<file path="src/rtl/santim_wdt.sv">
// Sanity-pulse generator with an optional watchdog: a manual request or a missed
// kick produces a fixed-length pulse, and watchdog expiries are latched in a sticky flag.
module santim_wdt #(
   parameter int PRESC     = 1,
   parameter int PULSE_LEN = 10,
   parameter int CNT_W     = 8
) (
   input  logic             clock_i,
   input  logic             reset_i,
   input  logic             ena_i,
   input  logic             gen_i,
   input  logic             mode_i,
   input  logic             kick_i,
   input  logic [CNT_W-1:0] tout_i,
   input  logic             clr_i,
   output logic             out_o,
   output logic             busy_o,
   output logic             expired_o
);

   localparam int PW = (PRESC > 1) ? $clog2(PRESC) : 1;
   localparam int LW = $clog2(PULSE_LEN + 1);

   typedef enum logic [1:0] {IDLE, ARMED, PULSE, HOLD} state_t;

   state_t           r_state;
   logic [PW-1:0]    r_presc;
   logic [LW-1:0]    r_pcnt;
   logic [CNT_W-1:0] r_tcnt;

   logic             w_tick;
   logic             w_pulseDone;
   logic [CNT_W-1:0] w_tload;

   assign w_tick      = (r_presc == PW'(PRESC - 1));
   assign w_pulseDone = w_tick && (r_pcnt == LW'(PULSE_LEN - 1));
   assign w_tload     = (tout_i == '0) ? CNT_W'(1) : tout_i;

   // Prescaler restarts on every pulse entry and timeout reload, so pulse length and
   // timeout are exact multiples of PRESC measured from that edge.
   always_ff @(posedge clock_i or posedge reset_i) begin
      if (reset_i) begin
         r_state   <= IDLE;
         r_presc   <= '0;
         r_pcnt    <= '0;
         r_tcnt    <= '0;
         out_o     <= 1'b0;
         busy_o    <= 1'b0;
         expired_o <= 1'b0;
      end else begin
         r_presc <= w_tick ? '0 : r_presc + 1'b1;
         if (clr_i) expired_o <= 1'b0;

         if (!ena_i) begin
            r_state <= IDLE;
            r_presc <= '0;
            r_pcnt  <= '0;
            r_tcnt  <= '0;
            out_o   <= 1'b0;
            busy_o  <= 1'b0;
         end else begin
            case (r_state)
               IDLE: begin
                  if (gen_i) begin
                     r_state <= PULSE;
                     r_presc <= '0;
                     r_pcnt  <= '0;
                     out_o   <= 1'b1;
                     busy_o  <= 1'b1;
                  end else if (mode_i) begin
                     r_state <= ARMED;
                     r_tcnt  <= w_tload;
                     r_presc <= '0;
                  end
               end

               ARMED: begin
                  if (gen_i) begin
                     r_state <= PULSE;
                     r_presc <= '0;
                     r_pcnt  <= '0;
                     out_o   <= 1'b1;
                     busy_o  <= 1'b1;
                  end else if (!mode_i) begin
                     r_state <= IDLE;
                     r_tcnt  <= '0;
                  end else if (kick_i) begin
                     r_tcnt  <= w_tload;
                     r_presc <= '0;
                  end else if (w_tick) begin
                     if (r_tcnt <= CNT_W'(1)) begin
                        r_state   <= PULSE;
                        r_tcnt    <= '0;
                        r_presc   <= '0;
                        r_pcnt    <= '0;
                        out_o     <= 1'b1;
                        busy_o    <= 1'b1;
                        expired_o <= 1'b1;
                     end else begin
                        r_tcnt <= r_tcnt - 1'b1;
                     end
                  end
               end

               PULSE: begin
                  if (w_pulseDone) begin
                     out_o  <= 1'b0;
                     r_pcnt <= '0;
                     if (gen_i) begin
                        r_state <= HOLD;
                     end else if (mode_i) begin
                        r_state <= ARMED;
                        r_tcnt  <= w_tload;
                        r_presc <= '0;
                        busy_o  <= 1'b0;
                     end else begin
                        r_state <= IDLE;
                        busy_o  <= 1'b0;
                     end
                  end else if (w_tick) begin
                     r_pcnt <= r_pcnt + 1'b1;
                  end
               end

               HOLD: begin
                  if (!gen_i) begin
                     busy_o <= 1'b0;
                     if (mode_i) begin
                        r_state <= ARMED;
                        r_tcnt  <= w_tload;
                        r_presc <= '0;
                     end else begin
                        r_state <= IDLE;
                     end
                  end
               end

               default: begin
                  r_state <= IDLE;
                  out_o   <= 1'b0;
                  busy_o  <= 1'b0;
               end
            endcase
         end
      end
   end

endmodule

</file>
<file path="config.mk">
export PLATFORM = asap7
export DESIGN_NAME = santim_wdt
export DESIGN_NICKNAME = d
export VERILOG_FILES = /design/src/rtl/santim_wdt.sv
export SDC_FILE = /design/constraint.sdc
export NUM_CORES = 1
export LEC_CHECK = 0
export BUFFER_PORTS_ARGS = -buffer_cell BUFx2_ASAP7_75t_R
export CAP_MARGIN = 40
export CORE_MARGIN = 0.5
export CORE_UTILIZATION = 35
export CORNER = BC
export DETAILED_ROUTE_END_ITERATION = 16
export HOLD_SLACK_MARGIN = 2.0
export PLACE_DENSITY = 0.63
export SYNTH_ARGS = -nofsm -noshare
export SYNTH_HDL_FRONTEND = slang
export SYNTH_SLANG_ARGS = --single-unit
</file>
<file path="constraint.sdc">
# times in ps, capacitances in fF
create_clock -name clock_i -period 200 [get_ports clock_i]
set_clock_uncertainty 20 [all_clocks]
set_input_delay 30 -clock clock_i [delete_from_list [all_inputs] [get_ports clock_i]]
set_output_delay 30 -clock clock_i [all_outputs]
set_load 5 [all_outputs]
</file>
==> flow_summary.yaml, run 1 <==
synthesis:
  yosysTopAreaCell: "DFFASRHQNx1"
  syn_inst: 141
  synth.avg_cell_area_um2: 0.132
  yosysUniqueCellTypes: 30
  yosys-top-cells-area: "DFFASRHQNx1 (35%), AO22x1 (6.4%), AND3x1 (4.7%)"
  yosysWarnings: 1
  syn-cell-area_um2: 18.5
  ys_seq_elements: 17
  seq_area_frac_synth: 0.347
  synth_top_area_share: 0.347
cells_and_area:
  nets: 222
  fillers: 266
  multi_input_area_um2: 10.2
  drive_above_1_share: 0.427
  seq_area_um2: 6.44
  diodes: 0
  syn_to_final_growth_pct: 32.8
  fin_area_um2: 24.6
detailed_routing:
  antenna_left: 0
  wire_per_inst_um: 1.38
  drtIter0Drc: 33
  routed_wl_um: 357
  drc: 0
  via_per_inst: 6.07
  firstDrtPassIters: 2
  num_vias: 1567
power:
  fin_total_pwr_uw: 425
  p_per_area_nw_per_um2: 17300
  p_sw_uw: 153
  power_frac_seq: 0.286
  swShare: 0.359
  max-vdd-ir-drop_v: 0.00470
  p_comb_frac: 0.486
  cell_internal_pwr_uw: 272
  p_leak_uw: 0.0135
  p_clk_frac: 0.228
worst_setup_path:
  worstReg2RegStart: "r_state[0]"
  cp_common_cell: "OA211x2"
  cp_cell_sequence: "BUFx6f > INVx4 > OR4x1 > OA211x2 > OA211x2 > OAI22x1"
  critPathTopFamily: "compound AO/OA/AOI/OAI gates"
  crit_path_start_kind: "flop"
  crit_type: "reg2reg"
  path_buf_inv: 2
  required_ps: 202
  crit_arrival_ps: 202
  r2r_end: "r_pcnt[3]"
  cp_max_fo: 8
  slowest_stage: "DFFASRHQNx1"
  reg2regPathDepth: 6
  cpPeakStageDelay_ps: 45
  reg2reg_slack_ps: 0.05
  cp-end-kind: "flop"
floorplanning:
  die_area_um2: 68.5
  die_w_um: 8.28
  start_util: 0.365
  core-area_um2: 50.8
  die_h_um: 8.28
  io_pins: 18
  rows: 26
placement:
  place_area_um2: 23.2
  portBuffers: 17
  dp_hpwl_um: 285
  gp_congestion: 0.538
clocking:
  path_clk_slew_ps: 24
  cts_buffer_depth: 2
  cts_root_buf: "BUFx2"
  clock-sinks: 17
  cts_tree: "built"
  clock_latency_ps: 33
  cts_made_buffers: 3
  htreeDepth: 1
sta:
  finalCriticalPeriod_ps: 200
  drv_slew: 0
  period_share: 1.00
  rsz0062_at_grt: "yes"
  fmax_ghz: 5.00
  setup_viol: 0
  whs_ps: 2.78
  hold_violations: 0
  slew_headroom: 0.670
  tightest_slew_ps: 105
worst_hold_path:
  hold_start: "tout_i[7]"
  hp-class: "in2reg"
  worstHoldEndpoint: "r_tcnt[7]"
  whs_path_depth: 3
global_routing:
  grt_usage: 0.0692
  grt_pass1_vias: 1471
  grt_pass1_wl_um: 600
  grt_remaining_overflow: 0
  grt_max_degree: 18
job:
  drv_cap: 0
status:
  status: "completed"
-- synth_stat cells --
master,instances
INVx1,20
DFFASRHQNx1,17
AND3x1,10
AO22x1,9
AND2x2,8
AO21x1,8
NAND2x1,7
OA211x2,7
OAI21x1,6
OR4x1,6
BUFx6f,5
OA21x2,5
AO32x1,4
XNOR2x2,4
AND4x1,3
INVx2,3
OR3x1,3
AO221x1,2
NOR2x1,2
OR2x2,2
AND5x1,1
AO222x2,1
AOI21x1,1
INVx3,1
NAND2x2,1
NAND3x1,1
OA22x2,1
OAI22x1,1
OR2x6,1
TIEHIx1,1
-- power groups by stage --
stage          clock network [uW]  registers, uW  logic (uW)
6_report                     96.9            121         207
5_1_grt                       101            123         215
4_1_cts                      98.0            122         203
3_5_place_dp                    0            125         198
3_3_place_gp                    0            124         197
2_1_floorplan                   0            127         146
-- logic make-up after synthesis --
kind of cell | count (synthesis) | share of synthesized area
AO/OA/AOI/OAI | 45 | 0.283
buffers and inverters | 29 | 0.0998
AND/OR/NAND/NOR | 45 | 0.233
XOR/XNOR | 4 | 0.0346
other | 1 | 0.00236
flip-flops | 17 | 0.347
-- cells in the final DEF (no fill, tap or decap) --
cell type	instances
AND2x2	8
AND3x1	10
AND4x1	3
AND5x1	1
AO21x1	8
AO221x1	2
AO222x2	1
AO22x1	9
AO32x1	4
AOI21x1	1
BUFx12	1
BUFx2	29
BUFx3	22
BUFx6f	2
DFFASRHQNx1	17
INVx1	20
INVx2	2
INVx3	1
INVx4	1
NAND2x1	7
NAND2x2	1
NAND3x1	1
NOR2x1	2
OA211x2	7
OA21x2	5
OA22x2	1
OAI21x1	6
OAI22x1	1
OR2x2	2
OR2x6	1
OR3x1	3
OR4x1	6
TIEHIx1	17
XNOR2x2	4
-- area by class of cell --
class,instances,area share
tap,52,0.0616
multi-input combinational,94,0.414
timing repair buffer,50,0.167
tie,17,0.0302
inverter,24,0.0468
clock buffer,4,0.0184
sequential,17,0.262
-- worst reg2reg max path: stages, from the launching register on --
cell	delay (ps)
DFFASRHQNx1	45
BUFx6f	18
INVx4	7
OR4x1	27
OA211x2	31
OA211x2	30
OAI22x1	10
-- sequential cells by signal (all words and copies together), names as in the netlist --
| register | cells |
|---|---|
| expired_o | 1 |
| out_o | 1 |
| r_tcnt | 8 |
| r_state | 2 |
| busy_o | 1 |
| r_pcnt | 4 |
-- per-layer routing --
layer | GRT usage | routed length (um) | vias up
M7 | 0 | 0 | -
M3 | 0.143 | 183 | 77
M4 | 0.0129 | 23 | 17
M1 | - | - | 618
M2 | 0.158 | 141 | 855
M6 | 0 | 0 | 0
M5 | 0.0194 | 9 | 0
-- through the flow --
step            util  setup TNS (ps)  setup WS (ps)  cells
2_1_floorplan      -               0           1.93    157
3_3_place_gp   0.457               0           1.54    242
3_5_place_dp   0.457           -1.46          -1.46    242
4_1_cts        0.479               0          0.301    255
5_1_grt        0.485           -6.80          -3.42    258
6_report       0.485               0         0.0467    258
-- what timing repair did --
action	in CTS	in global routing
setup buffers	0	3
hold endpoints to repair	24	0
endpoints found under the setup margin	2	4
resized for setup	1	1
hold buffers	9	0
pin swaps	3	6
-- how the worst max path moves through the flow --
stage                          start         to  slack, ps  cells after the start
after floorplan           r_state[0]  r_pcnt[3]          2                      6
after global placement    r_state[0]  r_pcnt[3]          2                      6
after detailed placement  r_state[0]  r_pcnt[3]         -1                      6
after CTS                 r_state[0]  r_pcnt[3]        0.3                      6
after global routing      r_state[1]  r_tcnt[6]         -3                      5
final                     r_state[0]  r_pcnt[3]       0.05                      6
Power figures use the tool's default switching activity.
==> run 2, diff against run 1 <==
- PLACE_DENSITY: 0.63 -> default
==> flow_summary.yaml, run 2 (synthesized netlist as in run 1, its figures left out) <==
status:
  status: "completed"
worst_setup_path:
  crit_path_start_kind: "flop"
  path_buf_inv: 1
  critPathTopFamily: "compound AO/OA/AOI/OAI gates"
  reg2reg_slack_ps: 2
  cp_cell_sequence: "INVx1 > OR4x1 > AO221x2 > AO32x1 > AO221x1"
  cpPeakStageDelay_ps: 46
  cp-end-kind: "flop"
  reg2regPathDepth: 5
  cp_max_fo: 6
  r2r_end: "r_tcnt[1]"
  worstReg2RegStart: "r_pcnt[2]"
  slowest_stage: "DFFASRHQNx1"
  crit_arrival_ps: 208
  required_ps: 209
  crit_type: "reg2reg"
clocking:
  cts_buffer_depth: 2
  cts_root_buf: "BUFx2"
  clock_latency_ps: 33
  path_clk_slew_ps: 23
  cts_made_buffers: 3
  clock-sinks: 17
  cts_tree: "built"
  htreeDepth: 1
power:
  max-vdd-ir-drop_v: 0.00330
  p_leak_uw: 0.0142
  p_per_area_nw_per_um2: 16100
sta:
  setup_viol: 0
  hold_violations: 0
  period_share: 0.992
  tightest_slew_ps: 103
  whs_ps: 4.30
  finalCriticalPeriod_ps: 198
  fmax_ghz: 5.04
  slew_headroom: 0.677
  drv_slew: 0
floorplanning:
  rows: 26
  io_pins: 18
  die_w_um: 8.28
  die_area_um2: 68.5
  start_util: 0.365
  core-area_um2: 50.8
  die_h_um: 8.28
detailed_routing:
  routed_wl_um: 403
  via_per_inst: 6.06
  num_vias: 1623
  drc: 0
  wire_per_inst_um: 1.50
  firstDrtPassIters: 4
  antenna_left: 0
  drtIter0Drc: 24
cells_and_area:
  nets: 232
  diodes: 0
  reg_top3: "r_tcnt (8), r_pcnt (4), r_state (2)"
  fillers: 282
  multi_input_area_um2: 10.3
  syn_to_final_growth_pct: 36.6
  utilization: 0.499
  final_common_cell: "BUFx2"
  layout_common_cells: "BUFx2 (32), BUFx3 (29), INVx1 (20), DFFASRHQNx1 (17), TIEHIx1 (17)"
  drive_above_1_share: 0.458
  seq_area_um2: 6.44
  largest_reg_flops: 8
  regMostFlops: "r_tcnt"
worst_hold_path:
  worstHoldEndpoint: "r_tcnt[6]"
  whs_path_depth: 3
  hp-class: "in2reg"
  hold_start: "tout_i[6]"
placement:
  gp_congestion: 0.523
  dp_hpwl_um: 294
  portBuffers: 17
global_routing:
  grt_max_degree: 18
  grt_pass1_wl_um: 628
  grt_usage: 0.0713
  grt_remaining_overflow: 0
  grt_pass1_vias: 1489
job:
  drv_cap: 0
[run 2: cell count changes in the layout (fill, tap and decap cells not counted), sizes merged]
cell	before	now
BUF	54	63
OA211	7	8
[run 2: per-layer routing]
metal  share of wire  wire, um  up-vias  track usage
M1                 -         -      641            -
M2              0.38       153      884        0.165
M3              0.53       212       86        0.147
M4             0.065        26       12       0.0117
M5             0.025        10        0       0.0200
M6                 0         0        0            0
M7                 0         0        -            0
[run 2: layout make-up]
type	instances	area share
sequential	17	0.254
clock buffer	4	0.0115
tie	17	0.0293
inverter	24	0.0449
timing repair buffer	59	0.192
multi-input combinational	95	0.408
tap	52	0.0598
[run 2: worst max path at each step]
stage                     depth (start not counted)        end  slack (ps)        from
after global routing                              5  r_tcnt[1]        -0.6   r_pcnt[0]
after CTS                                         6  r_pcnt[1]         0.2  r_state[0]
after floorplan                                   6  r_pcnt[3]           2  r_state[0]
after detailed placement                          6  r_pcnt[3]          -1  r_state[0]
final                                             5  r_tcnt[1]           2   r_pcnt[2]
after global placement                            6  r_pcnt[3]           1  r_state[0]
[run 2: repair_timing]
action	in CTS	in global routing
gates cloned	0	2
hold buffers	8	2
gates resized for setup	1	1
setup buffers	3	7
pin swaps	3	5
hold endpoints to repair	23	2
endpoints found under the setup margin	3	6
[run 2: report_power, final]
part	switching [uW]	internal, uW
Sequential	13.7	108
Clock	40.6	26.8
Combinational	100	118
Total	155	252
[run 2: worst reg2reg max path, stage delays in order, from the launching register on]
cell	delay [ps]
DFFASRHQNx1	46
INVx1	13
OR4x1	34
AO221x2	33
AO32x1	25
AO221x1	24
[run 2: metrics by stage]
| stage | setup slack, ps | TNS [ps] | total power [uW] | instances | instance area, um^2 |
|---|---|---|---|---|---|
| 5_1_grt | -0.611 | -0.724 | 422 | 268 | 25.3 |
| 3_5_place_dp | -1.30 | -1.30 | 322 | 242 | 23.2 |
| 3_3_place_gp | 1.06 | 0 | 319 | 242 | 23.2 |
| 4_1_cts | 0.204 | 0 | 397 | 257 | 24.4 |
| 6_report | 1.59 | 0 | 407 | 268 | 25.3 |
| 2_1_floorplan | 1.93 | 0 | 272 | 157 | 19.2 |
==> run 3, diff against run 2 <==
- REMOVE_ABC_BUFFERS: default -> 1
==> flow_summary.yaml, run 3 (synthesized netlist as in run 1, its figures left out) <==
clocking:
  clock_latency_ps: 33
  htreeDepth: 1
  cts_made_buffers: 3
  cts_root_buf: "BUFx2"
  path_clk_slew_ps: 22
  cts_tree: "built"
  clock-sinks: 17
  cts_buffer_depth: 2
sta:
  period_share: 0.995
  slew_headroom: 0.666
  setup_viol: 0
  rsz0062_at_grt: "yes"
  drv_slew: 0
  final.setup.tns_ps: 0
  layout_setup_ws_ps: 1.04
  fmax_ghz: 5.03
  finalCriticalPeriod_ps: 199
  tightest_slew_ps: 107
  hold_violations: 0
placement:
  portBuffers: 17
  place_area_um2: 23.3
  gp_congestion: 0.534
  dp_hpwl_um: 303
  dpl_worst_slack_ps: -1.78
floorplanning:
  io_pins: 18
  die_h_um: 8.28
  core-area_um2: 50.8
  die_area_um2: 68.5
  rows: 26
  start_util: 0.365
  die_w_um: 8.28
detailed_routing:
  wl_m2_um: 152
  firstDrtPassIters: 2
  routed_wl_um: 394
  drtIter0Drc: 20
  dr_wl_m4_um: 28
  drc: 0
  antenna_left: 0
  wire_per_inst_um: 1.51
  via_per_inst: 6.22
  num_vias: 1623
  dr_wl_m3_um: 201
cells_and_area:
  regMostFlops: "r_tcnt"
  fin_area_um2: 25.0
  diodes: 0
  largest_reg_flops: 8
  final_common_cell: "BUFx2"
  drive_above_1_share: 0.445
  nets: 225
  layout_common_cells: "BUFx2 (31), BUFx3 (22), INVx1 (20), DFFASRHQNx1 (17), TIEHIx1 (17)"
  syn_to_final_growth_pct: 34.8
  reg_top3: "r_tcnt (8), r_pcnt (4), r_state (2)"
global_routing:
  grt_usage: 0.0753
  grt_pass1_vias: 1482
  grt_remaining_overflow: 0
  grt_max_degree: 18
  grt_pass1_wl_um: 654
worst_setup_path:
  cp-end-kind: "flop"
  cp_max_fo: 6
  crit_arrival_ps: 201
  crit_type: "reg2reg"
  required_ps: 202
  crit_path_start_kind: "flop"
worst_hold_path:
  hp-class: "in2reg"
status:
  status: "completed"
job:
  drv_cap: 0
power:
  p_leak_uw: 0.0138
  max-vdd-ir-drop_v: 0.00291
  p_per_area_nw_per_um2: 16100
## run 3: cell count changes in the layout (fill, tap and decap cells not counted)
cell / change
BUFx2: -1
INVx3: -1
AND5x2: +1
INVx5: +1
AND5x1: -1
BUFx3: -7
BUFx6f: +1
## run 3: path summary, 6_finish.rpt
| check | end | slack (ps) | start | cells after the start |
|---|---|---|---|---|
| min | r_tcnt[7] | 4 | tout_i[7] | 3 |
| max in group asynchronous | r_state[0] | 131 | reset_i | 3 |
| max reg2reg | r_pcnt[3] | 1 | r_state[0] | 6 |
| max | r_pcnt[3] | 1 | r_state[0] | 6 |
| min reg2reg | out_o | 19 | out_o | 1 |
| min in group asynchronous | r_pcnt[2] | 11 | reset_i | 3 |
## run 3: layout make-up
class,instances,area (um^2)
fill,266,25.8
multi-input combinational,95,10.5
tap,52,1.52
inverter,24,1.17
tie,17,0.744
timing repair buffer,52,4.33
clock buffer,4,0.292
sequential,17,6.44
## run 3: report_power, final
part	switching (uW)	internal [uW]
clock	41.0	26.8
sequential	15.0	108
combinational	98.1	114
## run 3: repair_timing
| item | 4_1_cts | 5_1_grt |
|---|---|---|
| hold endpoints to repair | 25 | 0 |
| pin swaps | 3 | 7 |
| endpoints found under the setup margin | 5 | 7 |
| cloned | 0 | 1 |
| hold buffers | 10 | 0 |
| setup buffers | 4 | 0 |
| gates resized for setup | 0 | 5 |
## run 3: metrics by stage
step                cells  power (uW)   util  hold WS (ps)
floorplan             152         262      -          9.54
global placement      242         320  0.458          18.2
detailed placement    242         322  0.458          18.5
CTS                   260         398  0.485          3.26
global route          261         416  0.492          2.66
finish                261         403  0.492          4.19
## run 3: metal layers
metal,share of wire,global-route usage,up-vias
M7,0,0,-
M4,0.071,0.0148,17
M3,0.51,0.155,94
M1,-,-,627
M2,0.39,0.169,885
M5,0.028,0.0245,0
M6,0,0,0
## run 3: critical path, stage by stage, from the launching register on
cell	delay, ps
DFFASRHQNx1	45
BUFx6f	18
INVx5	6
OR4x1	29
OA211x2	32
OA211x2	27
OAI22x1	10
